## config.mk

```make
export PLATFORM = asap7
export DESIGN_NAME = multi_spi_tx
export DESIGN_NICKNAME = d
export VERILOG_FILES = /design/src/rtl/multi_spi_tx.sv
export SDC_FILE = /design/constraint.sdc
export NUM_CORES = 1
export LEC_CHECK = 0
export BUFFER_PORTS_ARGS = -buffer_cell BUFx2_ASAP7_75t_R
export CORE_MARGIN = 1
export CORE_UTILIZATION = 30
export CORNER = BC
export CTS_BUF_LIST = BUFx16f_ASAP7_75t_R
export DETAILED_ROUTE_END_ITERATION = 8
export SKIP_LAST_GASP = 1
export SLEW_MARGIN = 25
export SYNTH_ARGS = -nofsm -noshare
export SYNTH_HDL_FRONTEND = slang
export SYNTH_SLANG_ARGS = --single-unit
```

## constraint.sdc

```tcl
# times in ps, capacitances in fF
create_clock -name clk -period 390 [get_ports clk]
set_clock_uncertainty 15 [all_clocks]
set_input_delay 97.5 -clock clk [delete_from_list [all_inputs] [get_ports clk]]
set_output_delay 97.5 -clock clk [all_outputs]
set_load 2 [all_outputs]
```

## src/rtl/multi_spi_tx.sv

```systemverilog
// multi_spi_tx: multi-lane SPI shift-out transmitter (1, 2 or 4 lanes, MSB-first)
// Ports:
//   clk, rst          rising-edge clock, synchronous active-high reset
//   S                 lane mode latched on acceptance: 00 single, 01 dual, 11 quad, 10 reserved
//   tx_data, tx_valid word to send and its valid strobe
//   tx_ready          word can be accepted this cycle (idle or last beat)
//   O, O_en           lane data and beat-valid qualifier
//   busy              frame in progress
//   done              one-cycle pulse after the final beat of a word
//   err               one-cycle pulse after a reserved-mode word was consumed
module multi_spi_tx #(
   parameter int REGSIZE = 8
) (
   input  logic               clk,
   input  logic               rst,
   input  logic [1:0]         S,
   input  logic [REGSIZE-1:0] tx_data,
   input  logic               tx_valid,
   output logic               tx_ready,
   output logic [3:0]         O,
   output logic               O_en,
   output logic               busy,
   output logic               done,
   output logic               err
);
   localparam int CW = $clog2(REGSIZE);
   localparam logic [CW-1:0] N1 = CW'(REGSIZE - 1);
   localparam logic [CW-1:0] N2 = CW'(REGSIZE / 2 - 1);
   localparam logic [CW-1:0] N4 = CW'(REGSIZE / 4 - 1);
   generate
      if ((REGSIZE % 4) != 0 || REGSIZE < 4) begin : g_bad_regsize
         $error("multi_spi_tx: REGSIZE must be a multiple of 4 and >= 4");
      end
   endgenerate
   typedef enum logic {IDLE, SHIFT} state_t;
   state_t             state, state_n;
   logic [REGSIZE-1:0] sr, sr_n;
   logic [CW-1:0]      cnt, cnt_n;
   logic [1:0]         mode, mode_n;
   logic               done_n, err_n, acc;
   always_ff @(posedge clk) begin
      if (rst) begin
         state <= IDLE;
         sr    <= '0;
         cnt   <= '0;
         mode  <= '0;
         done  <= 1'b0;
         err   <= 1'b0;
      end else begin
         state <= state_n;
         sr    <= sr_n;
         cnt   <= cnt_n;
         mode  <= mode_n;
         done  <= done_n;
         err   <= err_n;
      end
   end
   // A new word may be taken during the last beat so back-to-back words leave no gap.
   always_comb begin
      tx_ready = (state == IDLE) || (cnt == '0);
      acc      = tx_valid && tx_ready;
      state_n  = state;
      sr_n     = sr;
      cnt_n    = cnt;
      mode_n   = mode;
      done_n   = 1'b0;
      err_n    = 1'b0;
      if (state == SHIFT) begin
         sr_n  = mode == 2'b00 ? sr << 1 : mode == 2'b01 ? sr << 2 : sr << 4;
         cnt_n = cnt - CW'(1);
         if (cnt == '0) begin
            done_n  = 1'b1;
            state_n = IDLE;
         end
      end
      if (acc) begin
         if (S == 2'b10) begin
            err_n   = 1'b1;
            state_n = IDLE;
         end else begin
            sr_n    = tx_data;
            mode_n  = S;
            cnt_n   = S == 2'b00 ? N1 : S == 2'b01 ? N2 : N4;
            state_n = SHIFT;
         end
      end
   end
   assign O_en = (state == SHIFT);
   assign busy = (state == SHIFT);
   assign O    = state != SHIFT ? 4'b0000 :
                 mode == 2'b00  ? {3'b000, sr[REGSIZE-1]} :
                 mode == 2'b01  ? {2'b00, sr[REGSIZE-1 -: 2]} : sr[REGSIZE-1 -: 4];
endmodule

```

==> results list, run 1 <==
* Outcome: finished clean
- Of the total synthesized cell area, the portion taken by AND, OR, NAND and NOR gates is 0.208.
- Buffers from clock root to sink, at most: 2
- After routing, the total negative slack on setup checks comes to 0 ps.
- Worst R2R Path Depth: 4
* Fraction of the yosys area taken by sequential cells: 0.344
- The number of nets in the synthesized netlist is 121.
- Across the VDD grid, the largest voltage drop is 2.36 mV.
- Switching power: 0.0000555 W
- In this run, placement finished with an instance count of 171.
- Of the total power, registers draw 0.361.
* Clock tree from TritonCTS: built
- Post-synthesis cell count: 108
- The analysis attributes to cell leakage a power of 9.67 nW.
* Number of hold-slack violations in the final timing report: 0
- I/O pin count: 22
* Count of distinct cell types in the synthesized netlist: 22
- For the worst setup path, the data arrival time is 175 ps.
- First-pass iteration count of the detailed router: 4
- Max-Slew Margin vs Limit: 0.724
- Max-slew violation count: 0
- The count of buffers added on input and output ports is 21.
* Signed area change from the synthesized netlist to the final layout: 24.8%
- Vias per Instance: 5.90
* Maximum number of pins on one net before global-route repair: 16
- The critical path contains buffers and inverters numbering 2 combined.
- Of the total power, the share spent switching nets is 0.249.
- The final route contains 1,032 vias.
- Antenna-violating nets left: 0
* CP delay by family, top: flip-flops
- Drt total wl: 272 um
* Critical-path cell list: INVx1 -> OA211x2 -> AOI211x1 -> BUFx2
* Total area of sequential cells: 4.67 um2
* Launch instance of the worst register-to-register path: O_en
- DRC marker count from the first detailed-route iteration: 21
* # DRC: 0
* Die Width: 8.73 um
- Summed over all instances, the cell type with the most area after synthesis is DFFHQNx1.
* Hold bufs inserted after CTS: 0
- Clock insertion delay at the later pin of the skew report: 28 ps
- TritonCTS created 3 clock buffers.
- Wire length per cell after detailed routing: 1.55 um
* Total die area: 76.1 um2
- Placed wire-length estimate after detailed placement: 213 um
* Number of standard cells in the final layout excluding fillers: 175
* Main area contributors after synthesis: DFFHQNx1 34%, AO221x1 6.4%, AOI21x1 5.2%
- Fraction of the cycle the final worst path needs: 0.738
- Row generation in the floorplan step produced 24 rows.
* Mean Syn Cell Area: 0.126 um2
* Area occupied by multi-input gates: 7.67 um2
* # Max-Cap Violations: 0
- The synthesized netlist occupies a cell area of 13.6 um2.
- Proportion of power drawn by combinational gates: 0.198
- The clock drives 16 sinks.
* Total number of yosys warnings: 1
* # nets final: 141
- After floorplanning, the core was sized to cover 43.4 um2.
* Clock root buffer master: BUFx16f
* Post-CTS Resized: 0
- Global placer's final weighted congestion: 0.484
* Source of the worst hold timing path: cnt[2]
- Start-to-end type of the worst setup path: flop to output pin
- Total GRT Usage: 0.0470
- Subtracting the final worst setup slack from the clock period gives 288 ps.
- Counting flops and latches in the post-synthesis netlist gives 16.
- Share of the synthesized netlist area taken by xor and xnor gates: 0.0354
* Sort of element at the start of the critical path: flop
- The compound-cell area share of the yosys netlist came to 0.321.
- The tightest min-delay check is of the flop to flop type.
* Effective utilization at floorplan: 0.313
- Worst Hold Depth: 1
- Max H-tree Level: 1
- Setup repair after global routing left no endpoint under its margin.
* Internal Power: 0.000167 W
- The floorplan step set the die height to 8.73 um.
- Most frequent cells in the layout: 21 x BUFx2, 16 x DFFHQNx1, 15 x INVx1
- Of the total synthesized cell area, the portion taken by full adders, half adders and majority gates is 0.
- Fraction of synthesized cell area taken by the top area cell type: 0.344
* Endpoint of the lowest-slack register-to-register path: sr[3]
* Most common cell after layout, fill and taps aside: BUFx2
- The largest single stage delay on the critical path is 64 ps.
- Number of global-route vias before repair: 976
- For this run, the top clock speed supported by timing is 3470 MHz.
- At the worst endpoint, the required time is 278 ps.
- Fill cells in the final layout number 221.
* Global-route wire length before repair: 451 um
* Cell Pwr Density: 13,100 nW/um2
- On the critical path, the stage with the largest delay is an instance of DFFHQNx1.
- N_diodes: 0
- After synthesis, the largest family of logic cells by area is compound AO/OA/AOI/OAI gates.
- In the final layout, the share of cells above drive strength 1 is 0.370.
* Register-to-register setup slack: 169 ps
- Global-route congestion overflow total: 0
- For the pin with the worst max-slew slack, the measured transition is 88.5 ps.
- Clock-pin slew was measured on the worst setup and hold paths at 8 ps.
- The worst setup path is captured at an output pin.
* Largest fanout on the critical path: 13
* Post-CTS Setup Bufs: 0
* Hold path endpoint: done
- Of the total power, the clock network draws 0.441.
* Number of setup violations in the final report: 0
per-stage QoR:
| stage | total power, W | setup WS, ps | utilization | cell area [um2] | hold slack, ps |
|---|---|---|---|---|---|
| global route | 0.000228 | 98.2 | 0.390 | 16.9 | 32.8 |
| floorplan | 0.000119 | 150 | - | 13.6 | 28.7 |
| CTS | 0.000224 | 103 | 0.390 | 16.9 | 30.8 |
| finish | 0.000223 | 102 | 0.390 | 16.9 | 30.6 |
| global placement | 0.000125 | 136 | 0.367 | 15.9 | 29.7 |
| detailed placement | 0.000126 | 134 | 0.367 | 15.9 | 30.5 |
logic make-up after synthesis:
kind of cell / after synthesis
simple gates: 32
compound gates: 36
buf+inv: 21
xor+xnor: 3
flops: 16
routing by layer:
layer	wire, um	GRT usage
M2	102	0.0955
M3	133	0.0916
M6	0	0
M4	18	0.0123
M5	17	0.0303
M7	0	0
synthesized netlist by cell type:
library cell  count
NAND2x1           8
XNOR2x2           2
BUFx6f            2
AO22x1            4
OA211x2           5
OA21x2            5
BUFx2             4
OR3x1             4
NOR2x1            7
OR2x2             1
INVx1            15
AO32x1            2
AO21x1            6
AND4x1            2
AOI211x1          1
AO31x2            1
AO221x1           6
AND2x2            7
DFFHQNx1         16
AOI21x1           6
AND3x1            3
XOR2x2            1
worst max path at each step:
stage | start | endpoint | slack [ps] | cells after the start
after floorplan | mode[0] | O[0] | 150 | 4
after global placement | mode[0] | O[0] | 136 | 4
after detailed placement | mode[0] | O[0] | 134 | 4
after CTS | mode[0] | O[0] | 103 | 4
after global routing | mode[0] | O[0] | 98 | 4
final | mode[0] | O[0] | 102 | 4
layout make-up:
| type | count | share of cell area |
|---|---|---|
| multi-input combinational | 71 | 0.453 |
| timing repair buffer | 21 | 0.0904 |
| clock buffer | 3 | 0.0568 |
| tap | 48 | 0.0826 |
| clock inverter | 1 | 0.00344 |
| sequential | 16 | 0.275 |
| inverter | 15 | 0.0387 |
worst reg2reg max path, stage delays in order, from the launching register on:
cell and delay [ps]:
DFFHQNx1 67, AO31x2 37, OA211x2 45, AO221x1 28
OA211x2 25
power groups by stage:
stage / Clock [W] / Sequential (W) / Combinational, W
after floorplan: 0 / 0.0000781 / 0.0000412
after global placement: 0 / 0.0000813 / 0.0000438
final: 0.0000982 / 0.0000803 / 0.0000441
after CTS: 0.0000991 / 0.0000803 / 0.0000443
after global routing: 0.000101 / 0.0000809 / 0.0000459
after detailed placement: 0 / 0.0000815 / 0.0000441
flip-flops by register name, indices dropped and copies added (netlist names):
register and count:
mode 2, err 1, done 1, O_en 1, cnt 3, sr 8
(Power assumes the default switching activity.)
==> run 2, diff against run 1 <==
--- a/config.mk
+++ b/config.mk
@@ -5,6 +5,7 @@
 export SDC_FILE = /design/constraint.sdc
 export NUM_CORES = 1
 export LEC_CHECK = 0
+export ABC_AREA = 1
 export BUFFER_PORTS_ARGS = -buffer_cell BUFx2_ASAP7_75t_R
 export CORE_MARGIN = 1
 export CORE_UTILIZATION = 30
==> constraint.sdc (replaced) <==
# times in ps, capacitances in fF
create_clock -name clk -period 300 [get_ports clk]
set_clock_uncertainty 15 [all_clocks]
set_input_delay 75 -clock clk [delete_from_list [all_inputs] [get_ports clk]]
set_output_delay 75 -clock clk [all_outputs]
set_load 2 [all_outputs]
==> run 2 against run 1 <==
  * Wire length grew 11%
  * Clock power grew 30%
  * Flip-flop and latch count is the same
  * Synthesized cell count grew 33%
  * Sequential power grew 27%
  * Global-route usage shrank 0.22 points
  * Non-clock buffer count grew 2
  * Final area grew 21%
  * Die area grew 21%
  * Setup slack lost 86 ps
  * Combinational power grew 68%
==> results list, run 2 <==
- Counting stages on the worst path, the most repeated cell is INVx1.
- Global placer's final weighted congestion: 0.484
- TritonCTS created 3 clock buffers.
- Final worst path period need: 284 ps
- Summed over all cells, the static leakage comes to 12.3 nW.
* Fraction of the cycle the final worst path needs: 0.945
- The detail route stage leaves a number of antenna-violating nets equal to 0.
- Clock tree synthesis found a total of 16 sinks.
- Buffers from clock root to sink, at most: 2
* Cell Pwr Density: 14,800 nW/um2
* # DRC: 0
- The largest registers in the layout are sr (8), cnt (3), mode (2).
- Post-CTS Setup Bufs: 0
- The tightest min-delay check is of the flop to flop type.
* Crit path DAT: 194 ps
- Peak Freq: 3530 MHz
- Most area-hungry cell type in the Yosys netlist: DFFHQNx1
- Die Width: 9.61 um
- The library cell used most frequently in the layout, excluding fill and tap cells, is NAND2x1.
* First-pass iteration count of the detailed router: 3
* Total die area: 92.4 um2
* N_diodes: 0
- NAND2x1 is the most common cell in the netlist.
* Total GRT Usage: 0.0448
* Vias per Instance: 5.21
- After detailed routing, the total wire length is 302 um.
* Post-Synthesis Net Count: 157
- Outcome: finished clean
- The first global-routing pass estimated 511 um of wire.
- Counting flops per register, the top entry is sr.
* Element type at the critical path end: output pin
- Of all nets on the critical path, the largest fanout is 8.
* Number of flip-flops in the largest register: 8
* Effective utilization at floorplan: 0.316
- Fraction of synthesized cell area taken by the top area cell type: 0.268
- By area, the combinational part of the netlist is dominated by simple AND/OR/NAND/NOR gates.
- Of the total synthesized cell area, the portion taken by XOR and XNOR cells is 0.0184.
* Number of setup violations in the final report: 0
- Chip Height: 9.61 um
- Synthesized flop and latch total: 16
- Of the total synthesized cell area, the portion taken by full adders, half adders and majority gates is 0.
- Placed wire-length estimate after detailed placement: 242 um
- TritonCTS built the clock tree.
- Ranked by total cell area, the synthesized netlist is headed by DFFHQNx1 27%, NAND2x1 16%, AOI21x1 8.7%.
- Wire segments on M3 add up to 141 um in the final route.
- The tree is rooted in a BUFx16f.
* Post-synthesis cell count: 144
* Number of global-route vias before repair: 1,134
- Max IR drop VDD: 4.88 mV
* Mean Syn Cell Area: 0.121 um2
* Global-route congestion overflow total: 0
- Fraction of the yosys area taken by sequential cells: 0.268
- The floorplan step defined a core boundary enclosing 55.1 um2.
* # nets final: 177
- After the first detailed-routing iteration, the DRC count stood at 8.
- The tool flagged a number of max-cap violations equal to 0.
- Of all flip-flops after synthesis, the portion carrying an async set or reset was 0.
- Transition at the pin with the smallest max-transition slack: 87.6 ps
* RSZ-0062 raised after global routing: false
- The tightest hold path in the finished design has a slack of 32.8 ps.
- The final count of pins violating max slew was 0.
* Start-to-end type of the worst setup path: flop to output pin
* Critical path required time: 210 ps
- The number of gates resized after CTS was 0.
- In the synthesized netlist the dominant register cell turns out to be DFFHQNx1.
* Routed length on M4: 15 um
- Clock-pin slew was measured on the worst setup and hold paths at 7 ps.
- The initialized floorplan defines 27 standard-cell rows.
- Signed area change from the synthesized netlist to the final layout: 17.5%
- The largest single stage delay on the critical path is 54 ps.
- Sort of element at the start of the critical path: flop
- Top cell types by occurrence after synthesis: 32 x NAND2x1, 25 x INVx1, 16 x DFFHQNx1, 13 x AOI21x1, 9 x OAI21x1
- Share of post-route cells with drive strength above 1: 0.252
- After synthesis, the netlist uses 25 different library cells.
- Wire length the detailed router placed on M2: 124 um
- Max H-tree Level: 1
* Final TNS setup: 0 ps
- The largest individual stage delay along the critical path comes from the cell DFFHQNx1.
- Synth Cell Area: 17.4 um2
- Wire length per cell after detailed routing: 1.39 um
- Routed vias: 1,130
- The final-report hold violation count is 0.
- Most frequent cells in the layout: 32 x NAND2x1, 25 x INVx1, 21 x BUFx2
- Simple-gate portion of the synthesized area: 0.349
* I/O pin count: 22
* Total number of yosys warnings: 1
* Critical-path cell list: INVx1 -> NAND2x1 -> INVx1 -> AO22x1 -> OA21x2 -> BUFx2
* Share of the synthesized area in compound gates (AO/OA/AOI/OAI): 0.218
- Buffers on Ports: 21
- Clock insertion delay at the later pin of the skew report: 28 ps
* Hold bufs inserted after CTS: 0
- Maximum number of pins on one net before global-route repair: 13
- Max-Slew Margin vs Limit: 0.726
## run 2: worst max-delay path, delay by kind of cell, from the launching register on
kind,cells,cell delay [ps]
flops,1,54
simple gates,1,23
compound gates,2,41
buf+inv,3,48
## run 2: cell families after synthesis
family / Yosys count
compound gates: 32
xor+xnor: 2
buf+inv: 35
flops: 16
simple gates: 59
## run 2: per-stage QoR
stage               std cells  utilization  total power [W]  worst slack (ps)  cell area, um2
finish                    217        0.371         0.000303              16.4            20.4
global route              217        0.371         0.000311              10.6            20.4
CTS                       217        0.371         0.000305              16.0            20.4
detailed placement        213        0.352         0.000178              47.2            19.4
global placement          213        0.352         0.000178              49.2            19.4
floorplan                 144            -         0.000173              72.2            17.4
## run 2: final cells by class
class	count	area (um2)
tap	54	1.57
clock inverter	1	0.0583
fill	303	34.7
sequential	16	4.67
timing repair buffer	23	1.71
multi-input combinational	93	10.2
clock buffer	3	0.962
inverter	27	1.30
## run 2: report_power, final
group	internal, W	leakage (nW)	switching (W)
clock	0.0000922	1.01	0.0000355
combinational	0.0000283	8.73	0.0000456
sequential	0.0000922	2.59	0.00000939
## run 2: final timing paths
check	from	endpoint	slack (ps)	depth (start not counted)
max	mode[0]	O[0]	16	6
min	mode[0]	mode[0]	33	1
max reg2reg	O_en	mode[0]	78	6
min reg2reg	mode[0]	mode[0]	33	1
## run 2: per-layer routing
metal,track usage,vias to the layer above,share of wire
M3,0.0874,34,0.47
M6,0,0,0
M5,0.0210,0,0.066
M7,0,-,0
M1,-,489,-
M4,0.0141,18,0.050
M2,0.0961,589,0.41
==> run 3, diff against run 2 <==
--- a/config.mk
+++ b/config.mk
@@ -5,7 +5,7 @@
 export SDC_FILE = /design/constraint.sdc
 export NUM_CORES = 1
 export LEC_CHECK = 0
-export ABC_AREA = 1
+export ABC_AREA = 0
 export BUFFER_PORTS_ARGS = -buffer_cell BUFx2_ASAP7_75t_R
 export CORE_MARGIN = 1
 export CORE_UTILIZATION = 30
==> run 3 against run 2 <==
  * Final cell count is 19% lower
  * Flip-flop and latch count stayed put
  * Sequential share of layout area is 4.7 points higher
  * Die area is 18% lower
  * Critical path type unchanged
  * Largest cell class unchanged
==> results list, run 3 (synthesized netlist as in run 1, its figures left out) <==
- The final-report hold violation count is 0.
* Most common cell after layout, fill and taps aside: BUFx2
- The area growth from synthesis to layout is 24.8%.
- Cell with the biggest individual delay on the critical path: DFFHQNx1
* Critical-path cell list: INVx1 -> OA211x2 -> AOI211x1 -> BUFx2
- # Max-Cap Violations: 0
- For this design, the sink count on the clock tree is 16.
- The first global-routing pass estimated 433 um of wire.
- Clock root buffer master: BUFx16f
- Biggest registers after layout: sr (8), cnt (3), mode (2)
- The via count of the first global-routing pass was 1,002.
* Worst min path class: flop to flop
* Post-CTS Resized: 0
- Die Width: 8.73 um
- Buffers on Ports: 21
- From bottom edge to top edge, the die measures 8.73 um.
- The kind of cell with the highest combined delay along the critical path is flip-flops.
* Transition at the pin with the smallest max-transition slack: 82.5 ps
- Measured against its own limit, the worst slew margin works out to 0.742.
- I/O pin count: 22
- Peak Freq: 3770 MHz
- Start-to-end type of the worst setup path: flop to output pin
- In the global route stage, M2 resource usage came out at 0.0942.
- The clock reaches the later pin of the worst-skew pair after 28 ps.
- M4 Use GR: 0.0107
- Placeable Area: 43.4 um2
- Cell Pwr Density: 17,000 nW/um2
- In this run the deepest clock path goes through 2 buffers.
- Of the available clock period, the critical path in the final layout requires 0.884.
* # DRC: 0
- In this run the post-CTS setup repair buffer count came out at 0.
- Leakage power figure: 9.67 nW
- Buffers inserted during clock tree synthesis total 3.
- Detailed placement finished with a half-perimeter wire length of 204 um.
- Along the worst hold path, the cell count comes to 1.
- After detailed routing, the average wire length per cell comes to 1.48 um.
* Share of post-route cells with drive strength above 1: 0.370
* Sort of element at the start of the critical path: flop
* Max IR drop VDD: 5.21 mV
- For this block, wires on M2 add up to 104 um.
- Global-route congestion overflow total: 0
- Critical path required time: 210 ps
- The routed design uses 121 um of M3 wire.
* Clock-pin slew on the worst setup and hold paths: 7 ps
* First-pass iteration count of the detailed router: 2
* Routed length on M4: 15 um
* Most frequent cells in the layout: 21 x BUFx2, 16 x DFFHQNx1, 15 x INVx1
- After layout, the minimum clock period comes to 265 ps.
- The die covers 76.1 um2.
* # nets final: 141
* Number of setup violations in the final report: 0
- Max-slew violation count: 0
- Global placer's final weighted congestion: 0.483
- Element type at the critical path end: output pin
* RSZ-0062 raised after global routing: false
- Fraction of M3 tracks used by global routing: 0.0837
- Core utilization of the finished layout: 0.390
* Total stage count of the critical path: 4
* N_diodes: 0
* Antenna-violating nets left: 0
- For this run, the slowest stage of the critical path takes 64 ps.
- Largest fanout on the critical path: 13
- Maximum number of pins on one net before global-route repair: 16
- The run finished with clean final reports.
- Buf/Inv on CP: 2
- Hold repair after CTS inserted 0 buffers.
- Routed vias: 1,015
- For the worst flop-to-flop path, the logic depth is 4.
- In this run, the number of DRC markers left after iteration 0 of detailed routing was 14.
* Clock tree from TritonCTS: built
- Std-Cell Rows: 24
- Crit path DAT: 175 ps
- In the global route stage, overall resource usage came out at 0.0444.
* Filler instances: 216
* Max H-tree Level: 1
* Number of flip-flops in the largest register: 8
* Drt total wl: 259 um
* Register ranked first by flip-flop count: sr
- Vias per Instance: 5.80
- Effective utilization at floorplan: 0.313
* Final TNS setup: 0 ps
- The layer flagged by global routing as most heavily used is M2.
-- run 3: cell count changes in the layout (fill, tap and decap cells not counted), moves of 5 or more --
cell,before,now
OAI21x1,9,0
INVx1,25,15
NAND2x1,32,8
OA211x2,0,5
NAND3x1,8,0
AOI21x1,13,6
AO221x1,0,6
AO21x1,1,6
-- run 3: path summary, 6_finish.rpt --
kind              startpoint     to  slack [ps]
hold / removal        cnt[2]   done          31
setup / recovery     mode[0]   O[0]          35
setup reg to reg        O_en  sr[2]          83
hold reg to reg       cnt[2]   done          31
-- run 3: layout make-up --
class                           count  area (um2)  area share
Clock buffer                        3       0.962      0.0568
Clock inverter                      1      0.0583     0.00344
Inverter                           15       0.656      0.0387
Multi-Input combinational cell     71        7.67       0.453
Sequential cell                    16        4.67       0.275
Tap cell                           48        1.40      0.0826
Timing Repair Buffer               21        1.53      0.0904
-- run 3: where the power goes --
part / switching, W / internal, W / total (W)
clock: 0.0000354 / 0.0000922 / 0.000128
combinational: 0.0000248 / 0.0000323 / 0.0000571
sequential: 0.0000114 / 0.0000927 / 0.000104
total: 0.0000716 / 0.000217 / 0.000289
-- run 3: layer usage --
metal,up-vias,part of all wire
M1,414,-
M2,530,0.40
M3,54,0.47
M4,17,0.058
M5,0,0.066
M6,0,0
M7,-,0
-- run 3: through the flow --
step           std cells  hold slack [ps]  worst slack [ps]  power (W)  area, um2
5_1_grt              175             31.6              27.9   0.000296       16.9
2_1_floorplan        108             28.7              82.7   0.000155       13.6
3_3_place_gp         171             29.9              68.3   0.000163       15.9
4_1_cts              175             30.6              34.8   0.000291       16.9
6_report             175             31.2              34.7   0.000289       16.9
3_5_place_dp         171             30.3              64.9   0.000163       15.9
